--- config.mk ---
export PLATFORM = ihp-sg13g2
export DESIGN_NAME = mem_port_arbiter
export DESIGN_NICKNAME = d
export VERILOG_FILES = /design/src/rtl/mem_port_arbiter.sv
export SDC_FILE = /design/constraint.sdc
export NUM_CORES = 1
export LEC_CHECK = 0
export ABC_AREA = 1
export BUFFER_PORTS_ARGS = -buffer_cell sg13g2_buf_2
export CORE_MARGIN = 20
export CORE_UTILIZATION = 30
export DETAILED_ROUTE_END_ITERATION = 8
export PLACE_DENSITY_LB_ADDON = 0.25
export SLEW_MARGIN = 15
export SYNTH_ARGS = -nofsm -noshare
export SYNTH_HDL_FRONTEND = slang
export SYNTH_SLANG_ARGS = --single-unit
export TNS_END_PERCENT = 20
--- constraint.sdc ---
create_clock -name clk -period 2 [get_ports clk]
set_clock_uncertainty 0.1 [all_clocks]
set_input_delay 0.4 -clock clk [delete_from_list [all_inputs] [get_ports clk]]
set_output_delay 0.4 -clock clk [all_outputs]
set_load 0.03 [all_outputs]
--- src/rtl/mem_port_arbiter.sv ---
// Round-robin arbiter sharing one single-outstanding memory port between NUM_REQ requesters.
// Latches the winner's request, issues it to memory, and returns the response as a one-cycle pulse.
module mem_port_arbiter #(
    parameter int unsigned NUM_REQ    = 4,
    parameter int unsigned ADDR_WIDTH = 8,
    parameter int unsigned DATA_WIDTH = 16
) (
    input  logic                             clk,
    input  logic                             rst_n,
    input  logic [NUM_REQ-1:0]               req_vld,
    input  logic [NUM_REQ-1:0]               req_we,
    input  logic [NUM_REQ*ADDR_WIDTH-1:0]    req_addr,
    input  logic [NUM_REQ*DATA_WIDTH-1:0]    req_wdata,
    output logic [NUM_REQ-1:0]               req_gnt,
    output logic [NUM_REQ-1:0]               rsp_vld,
    output logic [DATA_WIDTH-1:0]            rsp_data,
    output logic                             mem_req_vld,
    input  logic                             mem_req_rdy,
    output logic                             mem_req_we,
    output logic [ADDR_WIDTH-1:0]            mem_req_addr,
    output logic [DATA_WIDTH-1:0]            mem_req_wdata,
    input  logic                             mem_rsp_vld,
    input  logic [DATA_WIDTH-1:0]            mem_rsp_data,
    output logic                             busy
);

    localparam int unsigned PTR_W = (NUM_REQ > 1) ? $clog2(NUM_REQ) : 1;
    localparam int unsigned SUM_W = PTR_W + 1;

    localparam logic [1:0] ST_IDLE     = 2'd0;
    localparam logic [1:0] ST_ISSUE    = 2'd1;
    localparam logic [1:0] ST_WAIT_RSP = 2'd2;

    // Modulo-NUM_REQ addition of two in-range requester indices.
    function automatic logic [PTR_W-1:0] ptr_add(input logic [PTR_W-1:0] a,
                                                 input logic [PTR_W-1:0] b);
        logic [SUM_W-1:0] s;
        s = SUM_W'(a) + SUM_W'(b);
        if (s >= SUM_W'(NUM_REQ)) begin
            s = s - SUM_W'(NUM_REQ);
        end
        return PTR_W'(s);
    endfunction

    logic [1:0]                state;
    logic [1:0]                state_nxt;
    logic [PTR_W-1:0]          rr_ptr;
    logic [PTR_W-1:0]          rr_ptr_nxt;
    logic [PTR_W-1:0]          owner;
    logic [PTR_W-1:0]          owner_nxt;
    logic [NUM_REQ-1:0]        req_gnt_nxt;
    logic [NUM_REQ-1:0]        rsp_vld_nxt;
    logic [DATA_WIDTH-1:0]     rsp_data_nxt;
    logic                      mem_req_vld_nxt;
    logic                      mem_req_we_nxt;
    logic [ADDR_WIDTH-1:0]     mem_req_addr_nxt;
    logic [DATA_WIDTH-1:0]     mem_req_wdata_nxt;
    logic                      busy_nxt;

    logic [2*NUM_REQ-1:0]      req_dbl;
    logic [NUM_REQ-1:0]        req_rot;
    logic [PTR_W-1:0]          rot_idx;
    logic [PTR_W-1:0]          winner;

    // Rotate requests so bit 0 is the requester at rr_ptr, then take the lowest set bit.
    assign req_dbl = {req_vld, req_vld};
    assign req_rot = NUM_REQ'(req_dbl >> rr_ptr);

    always_comb begin
        rot_idx = '0;
        for (int i = NUM_REQ - 1; i >= 0; i--) begin
            if (req_rot[i]) begin
                rot_idx = PTR_W'(i);
            end
        end
    end

    assign winner = ptr_add(rr_ptr, rot_idx);

    // Next-state and registered-output values.
    always_comb begin
        state_nxt         = state;
        rr_ptr_nxt        = rr_ptr;
        owner_nxt         = owner;
        req_gnt_nxt       = '0;
        rsp_vld_nxt       = '0;
        rsp_data_nxt      = rsp_data;
        mem_req_vld_nxt   = mem_req_vld;
        mem_req_we_nxt    = mem_req_we;
        mem_req_addr_nxt  = mem_req_addr;
        mem_req_wdata_nxt = mem_req_wdata;

        case (state)
            ST_IDLE: begin
                if (|req_vld) begin
                    owner_nxt         = winner;
                    req_gnt_nxt       = NUM_REQ'(1) << winner;
                    mem_req_vld_nxt   = 1'b1;
                    mem_req_we_nxt    = req_we[winner];
                    mem_req_addr_nxt  = ADDR_WIDTH'(req_addr >> (32'(winner) * ADDR_WIDTH));
                    mem_req_wdata_nxt = DATA_WIDTH'(req_wdata >> (32'(winner) * DATA_WIDTH));
                    state_nxt         = ST_ISSUE;
                end
            end
            ST_ISSUE: begin
                if (mem_req_rdy) begin
                    mem_req_vld_nxt = 1'b0;
                    state_nxt       = ST_WAIT_RSP;
                end
            end
            ST_WAIT_RSP: begin
                if (mem_rsp_vld) begin
                    rsp_data_nxt = mem_rsp_data;
                    rsp_vld_nxt  = NUM_REQ'(1) << owner;
                    rr_ptr_nxt   = ptr_add(owner, PTR_W'(1));
                    state_nxt    = ST_IDLE;
                end
            end
            default: begin
                mem_req_vld_nxt = 1'b0;
                state_nxt       = ST_IDLE;
            end
        endcase

        busy_nxt = (state_nxt != ST_IDLE);
    end

    // State and output registers; reset abandons any in-flight transaction.
    always_ff @(posedge clk or negedge rst_n) begin
        if (!rst_n) begin
            state         <= ST_IDLE;
            rr_ptr        <= '0;
            owner         <= '0;
            req_gnt       <= '0;
            rsp_vld       <= '0;
            rsp_data      <= '0;
            mem_req_vld   <= 1'b0;
            mem_req_we    <= 1'b0;
            mem_req_addr  <= '0;
            mem_req_wdata <= '0;
            busy          <= 1'b0;
        end else begin
            state         <= state_nxt;
            rr_ptr        <= rr_ptr_nxt;
            owner         <= owner_nxt;
            req_gnt       <= req_gnt_nxt;
            rsp_vld       <= rsp_vld_nxt;
            rsp_data      <= rsp_data_nxt;
            mem_req_vld   <= mem_req_vld_nxt;
            mem_req_we    <= mem_req_we_nxt;
            mem_req_addr  <= mem_req_addr_nxt;
            mem_req_wdata <= mem_req_wdata_nxt;
            busy          <= busy_nxt;
        end
    end

endmodule

* Word level (Yosys, flattened, before mapping)
Index checks and enable logic that the tools add are counted.
** Word-level totals
- Register bits after elaboration :: 57
- Input port bits :: 124
- Output and inout port bits :: 51
- Logic and storage cells :: 53
** Operators by class
- $add $sub $neg :: 4
- Order comparisons :: 3
- Eq/ne operators :: 4
- Shifts and indexed selects :: 5
- Mux-type cells :: 19
- Bitwise gates (word level) :: 1
- Reductions and logical operators :: 6
** Operators with widths (number)
- $shr 64x6->16 :: 1
- $shr 32x5->8 :: 1
- $mux 2 :: 9
- $mux 4 :: 4
- $shl 1x2->4 const A :: 2
- $shr 8x2->4 :: 1
- $ge 3x3->1 const B :: 2
- $pmux 2 s3 :: 1
- $ne 2x2->1 const B :: 2
- $reduce_and 2->1 :: 2
- $reduce_or 4->1 :: 1
- $sub 2x1->2 const B :: 2
- $add 2x1->3 const B :: 1
- $add 2x2->3 :: 1
- $lt 2x3->1 const B :: 1
- $mux 1 :: 3
- $pmux 1 s3 :: 1
- $reduce_and 3->1 :: 1
- $bmux 1 s2 :: 1
- $eq 2x1->1 const B :: 1
- $eq 2x2->1 const B :: 1
- $logic_not 2->1 :: 1
- $reduce_bool 2->1 :: 1
- $not 1->1 :: 1

* Logic depth before layout (Yosys ltp)
- Depth after elaboration :: 11
- Depth in mapped cells :: 18
- Depth with buffers taken out :: 17

* Worst setup path after synthesis
OpenSTA, ideal clock, no wires.
- Kind :: input to register
- From :: in req_vld[0]
- To :: reg mem_req_wdata[10]
- Library setup time :: 119 ps
- Data arrival time :: 1452 ps
- Required time :: 1781 ps
- Path slack :: 330 ps
- Stages on the path :: 16
- Path buffers :: 1
- Cell sequence :: nand2_1 > nand2_2 > nand2_1 > nand2_1 > nand2_2 > nand2_2 > nand3_1 > nand2_2 > inv_2 > nor2_2 > inv_2 > nor2_2 > buf_8 > nand2_2 > nor2b_1 > nand2_1
** On the way
- Word-level cells in the longest chain between the ends :: 9
- Elaborated cells on any way between the ends :: 12
- Classes of those cells :: 2 x add/sub; 1 x order compare; 2 x shift; 5 x mux; 2 x reduce/logical
** Ends and longest elaborated chain
- from (decl) :: line 10 : input logic [NUM_REQ-1:0] req_vld,
- $shr 8x2->4 :: line 67 : assign req_rot = NUM_REQ'(req_dbl >> rr_ptr);
- $mux 2 (4 in series) :: line 72 : if (req_rot[i]) begin
- $add 2x2->3 :: line 38 : s = SUM_W'(a) + SUM_W'(b);
- $ge 3x3->1 or $sub 2x1->2 (tied branches) :: line 39, 40
- $mux 2 :: line 39 : if (s >= SUM_W'(NUM_REQ)) begin
- $shr 64x6->16 :: line 101 : mem_req_wdata_nxt = DATA_WIDTH'(req_wdata >> (32'(winner) * DATA_WIDTH));
- to (signal assigned) :: line 152 : mem_req_wdata <= mem_req_wdata_nxt;
- to (decl) :: line 21 : output logic [DATA_WIDTH-1:0] mem_req_wdata,
Several ways; a longest one is shown, not always the timed one.
A chain may end at the register's enable or synchronous reset.

* Worst setup path in the final report
- From :: reg rr_ptr[0]
- To :: reg mem_req_wdata[14]
** On the way
- Word-level cells in the longest chain between the ends :: 9
- Elaborated cells on any way between the ends :: 10
- Classes of those cells :: 2 x add/sub; 1 x order compare; 2 x shift; 5 x mux
** Ends and longest elaborated chain
- from (decl) :: line 47 : logic [PTR_W-1:0] rr_ptr;
- from (signal assigned) :: line 144 : rr_ptr <= rr_ptr_nxt;
- $shr 8x2->4 :: line 67
- $mux 2 (4 in series) :: line 72
- $add 2x2->3 * :: line 38
- $ge 3x3->1 or $sub 2x1->2 (tied branches) :: line 39, 40
- $mux 2 * :: line 39
- $shr 64x6->16 * :: line 101
Mark *: on every way between the ends. The rest lies on a longest branch, timed or not.

==> results.toml <==
[detailed_routing]
wl_metal2_um = 7420
ant_nets = 0
viasPerCell = 5.21
drtIter0Drc = 93
routed_wl_um = 15500
wl_per_cell_um = 26.7
dr_wl_metal3_um = 7980
metal4_length_um = 95
drc = 0
vias = 3026
top_layer_used = "Metal4"
first_pass_iters = 4

[timing]
layout_min_cycle_time_ps = 1790
period_share = 0.893
slew_violations = 0
relSlewSlack = 0.902
hold_viol_final = 0
drv_fanout = 1
tightest_slew_ps = 246
rsz0062_at_grt = "false"
finalSetupViolCount = 0
max_freq_mhz = 560
finalWorstSetupSlack_ps = 215

[clocking]
cts_root_buf = "buf_4"
cts_made_buffers = 17
holdBufCountCts = 0
clock_path_buffers = 2
cts_tree = "built"
clkTransAtPathRegs_ps = 30
h-tree-depth = 4
clk_latency_ps = 320
cts_sinks = 57

[final_layout]
seq_area_um2 = 2790
final_area_um2 = 7790
fillCellCount = 1153
layout.cells.most_common_list = "buf_2 (177), dfrbpq_1 (57), nand2_1 (55)"
multi_input_area_um2 = 2310
final_common_cell = "buf_2"
area_growth_syn_to_layout_pct = 40.7
diodes = 0
num-nets-final = 700
finalNonFillerCells = 581
drive_gt1_frac = 0.410

[worst_setup_path]
crit_path_end_kind = "flip-flop"
path_cells = "nand2_1, nand2_1, nand2_1, nand2_1, nand2_2, nand2_2, nand3_1, nand2_1, nand2_2, nor2_2, buf_8, buf_2, a22oi_1, nand2_1"
required_ps = 2110
startpoint_type = "flip-flop"
path_delay_family = "simple AND/OR/NAND/NOR gates"
crit_fanout = 7
arrival_ps = 1890
cpPeakStageDelay_ps = 260
worstSetupPathType = "reg -> reg"
cp_num_buf_inv = 2
slowest_stage = "dfrbpq_1"
path_common_cell = "nand2_1"

[power]
p_leak_nw = 677
ir_drop_uv = 12800
power_density_nw_per_um2 = 812
finalPower_mw = 6.32

[yosys]
yosysSeqAreaShare = 0.504
ys_warn_count = 1
netlist_area_um2 = 5540
syn-mean-instance-area_um2 = 15.6
netlist.area_leader.share = 0.504
yosysTopAreaCell = "dfrbpq_1"
synthCells = 356
synthesis.nets = 480
synth_seq_cells = 57
synth_area_leaders = "dfrbpq_1 (50%), nand2_1 (7.2%), nand2_2 (5.3%)"
yosys.cell_types.count = 23

[grt]
grt_usage = 0.0672
grt-ovfl-total = 0
antenna_found_initial = 0
grt_pass1_vias = 3345
grt_max_degree = 17
grt_pass1_wl_um = 22700

[status]
violations = "fanout limit"
status = "finished with violations"

[floorplanning]
pin_count = 175
die_w_um = 176
n_tap_cell = 0
dieArea_um2 = 30900
rows = 35
coreArea_um2 = 17900
dieHeight_um = 176
start_util = 0.309

[placed_design]
post-place-cells = 554
gp_congestion = 0.598
placed_cell_area_um2 = 7320
hpwl_um = 13000
pre_cts_ws_ps = -6.62
numPortBuffers = 174

[hold_path]
hold_path_class = "in -> reg"

[flow_run]
max-cap-violations = 0
[area by class of cell]
class	count	share of cell area
multi-input combinational	239	0.296
timing repair buffer	217	0.256
clock inverter	7	0.00489
sequential	57	0.358
clock buffer	17	0.0503
inverter	44	0.0335
[worst reg2reg max path, stage delays in order (launching register included)]
cell and delay [ps]:
dfrbpq_1 260, nand2_1 140, nand2_1 70, nand2_1 50
nand2_1 50, nand2_2 50, nand2_2 30, nand3_1 180
nand2_1 110, nand2_2 120, nor2_2 150, buf_8 120
buf_2 110, a22oi_1 70, nand2_1 50
[sequential cells by signal (all words and copies together) (netlist names)]
name	flops
busy	1
mem_req_addr	8
mem_req_vld	1
mem_req_wdata	16
mem_req_we	1
owner	2
req_gnt	4
rr_ptr	2
rsp_data	16
rsp_vld	4
state	2
[logic make-up after synthesis]
kind of cell,after synthesis,share of synthesized area
and+or+nand+nor,142,0.222
xor gates and xnor gates,1,0.00262
AOI/OAI and AO/OA,80,0.140
muxes,16,0.0524
DFF,57,0.504
buffers and inverters,60,0.0790
[cells in the mapped netlist, drive strengths merged]
library cell / instances
a21oi: 28
nor3: 4
inv: 44
nor2: 15
nand3: 14
mux2: 16
nand2: 82
nand2b: 2
or4: 1
buf: 16
dfrbpq: 57
nor2b: 24
xnor2: 1
o21ai: 27
a22oi: 25
[worst paths after layout]
check	start	end	slack (ps)	cells after the start
max	rr_ptr[0]	mem_req_wdata[14]	210	14
min	mem_rsp_data[0]	rsp_data[0]	170	2
max reg2reg	rr_ptr[0]	mem_req_wdata[14]	210	14
min reg2reg	state[0]	mem_req_vld	200	1
max in group asynchronous	rst_n	mem_req_wdata[4]	1020	3
min in group asynchronous	rst_n	rsp_data[14]	210	1
[routing by layer]
layer   global-route usage  up-vias
Metal1                   -     1664
Metal2               0.148     1344
Metal3               0.123       18
Metal4                   0        0
Metal5                   0        -
[what timing repair did]
item | CTS | global route
setup buffers | 0 | 3
resized for setup | 0 | 0
setup endpoints to repair | 0 | 6
[where the power goes]
| group | switching [mW] | internal, mW |
|---|---|---|
| combinational | 1.72 | 1.14 |
| sequential | 0.179 | 2.33 |
| clock | 0.346 | 0.611 |
[through the flow]
stage                     hold WS (ps)  TNS (ps)   util
final                              168         0  0.435
after global routing               137         0  0.435
after CTS                          154         0  0.433
after detailed placement           193     -16.4  0.409
after global placement             176         0  0.409
after floorplan                    157         0      -
(Power assumes the default switching activity.)
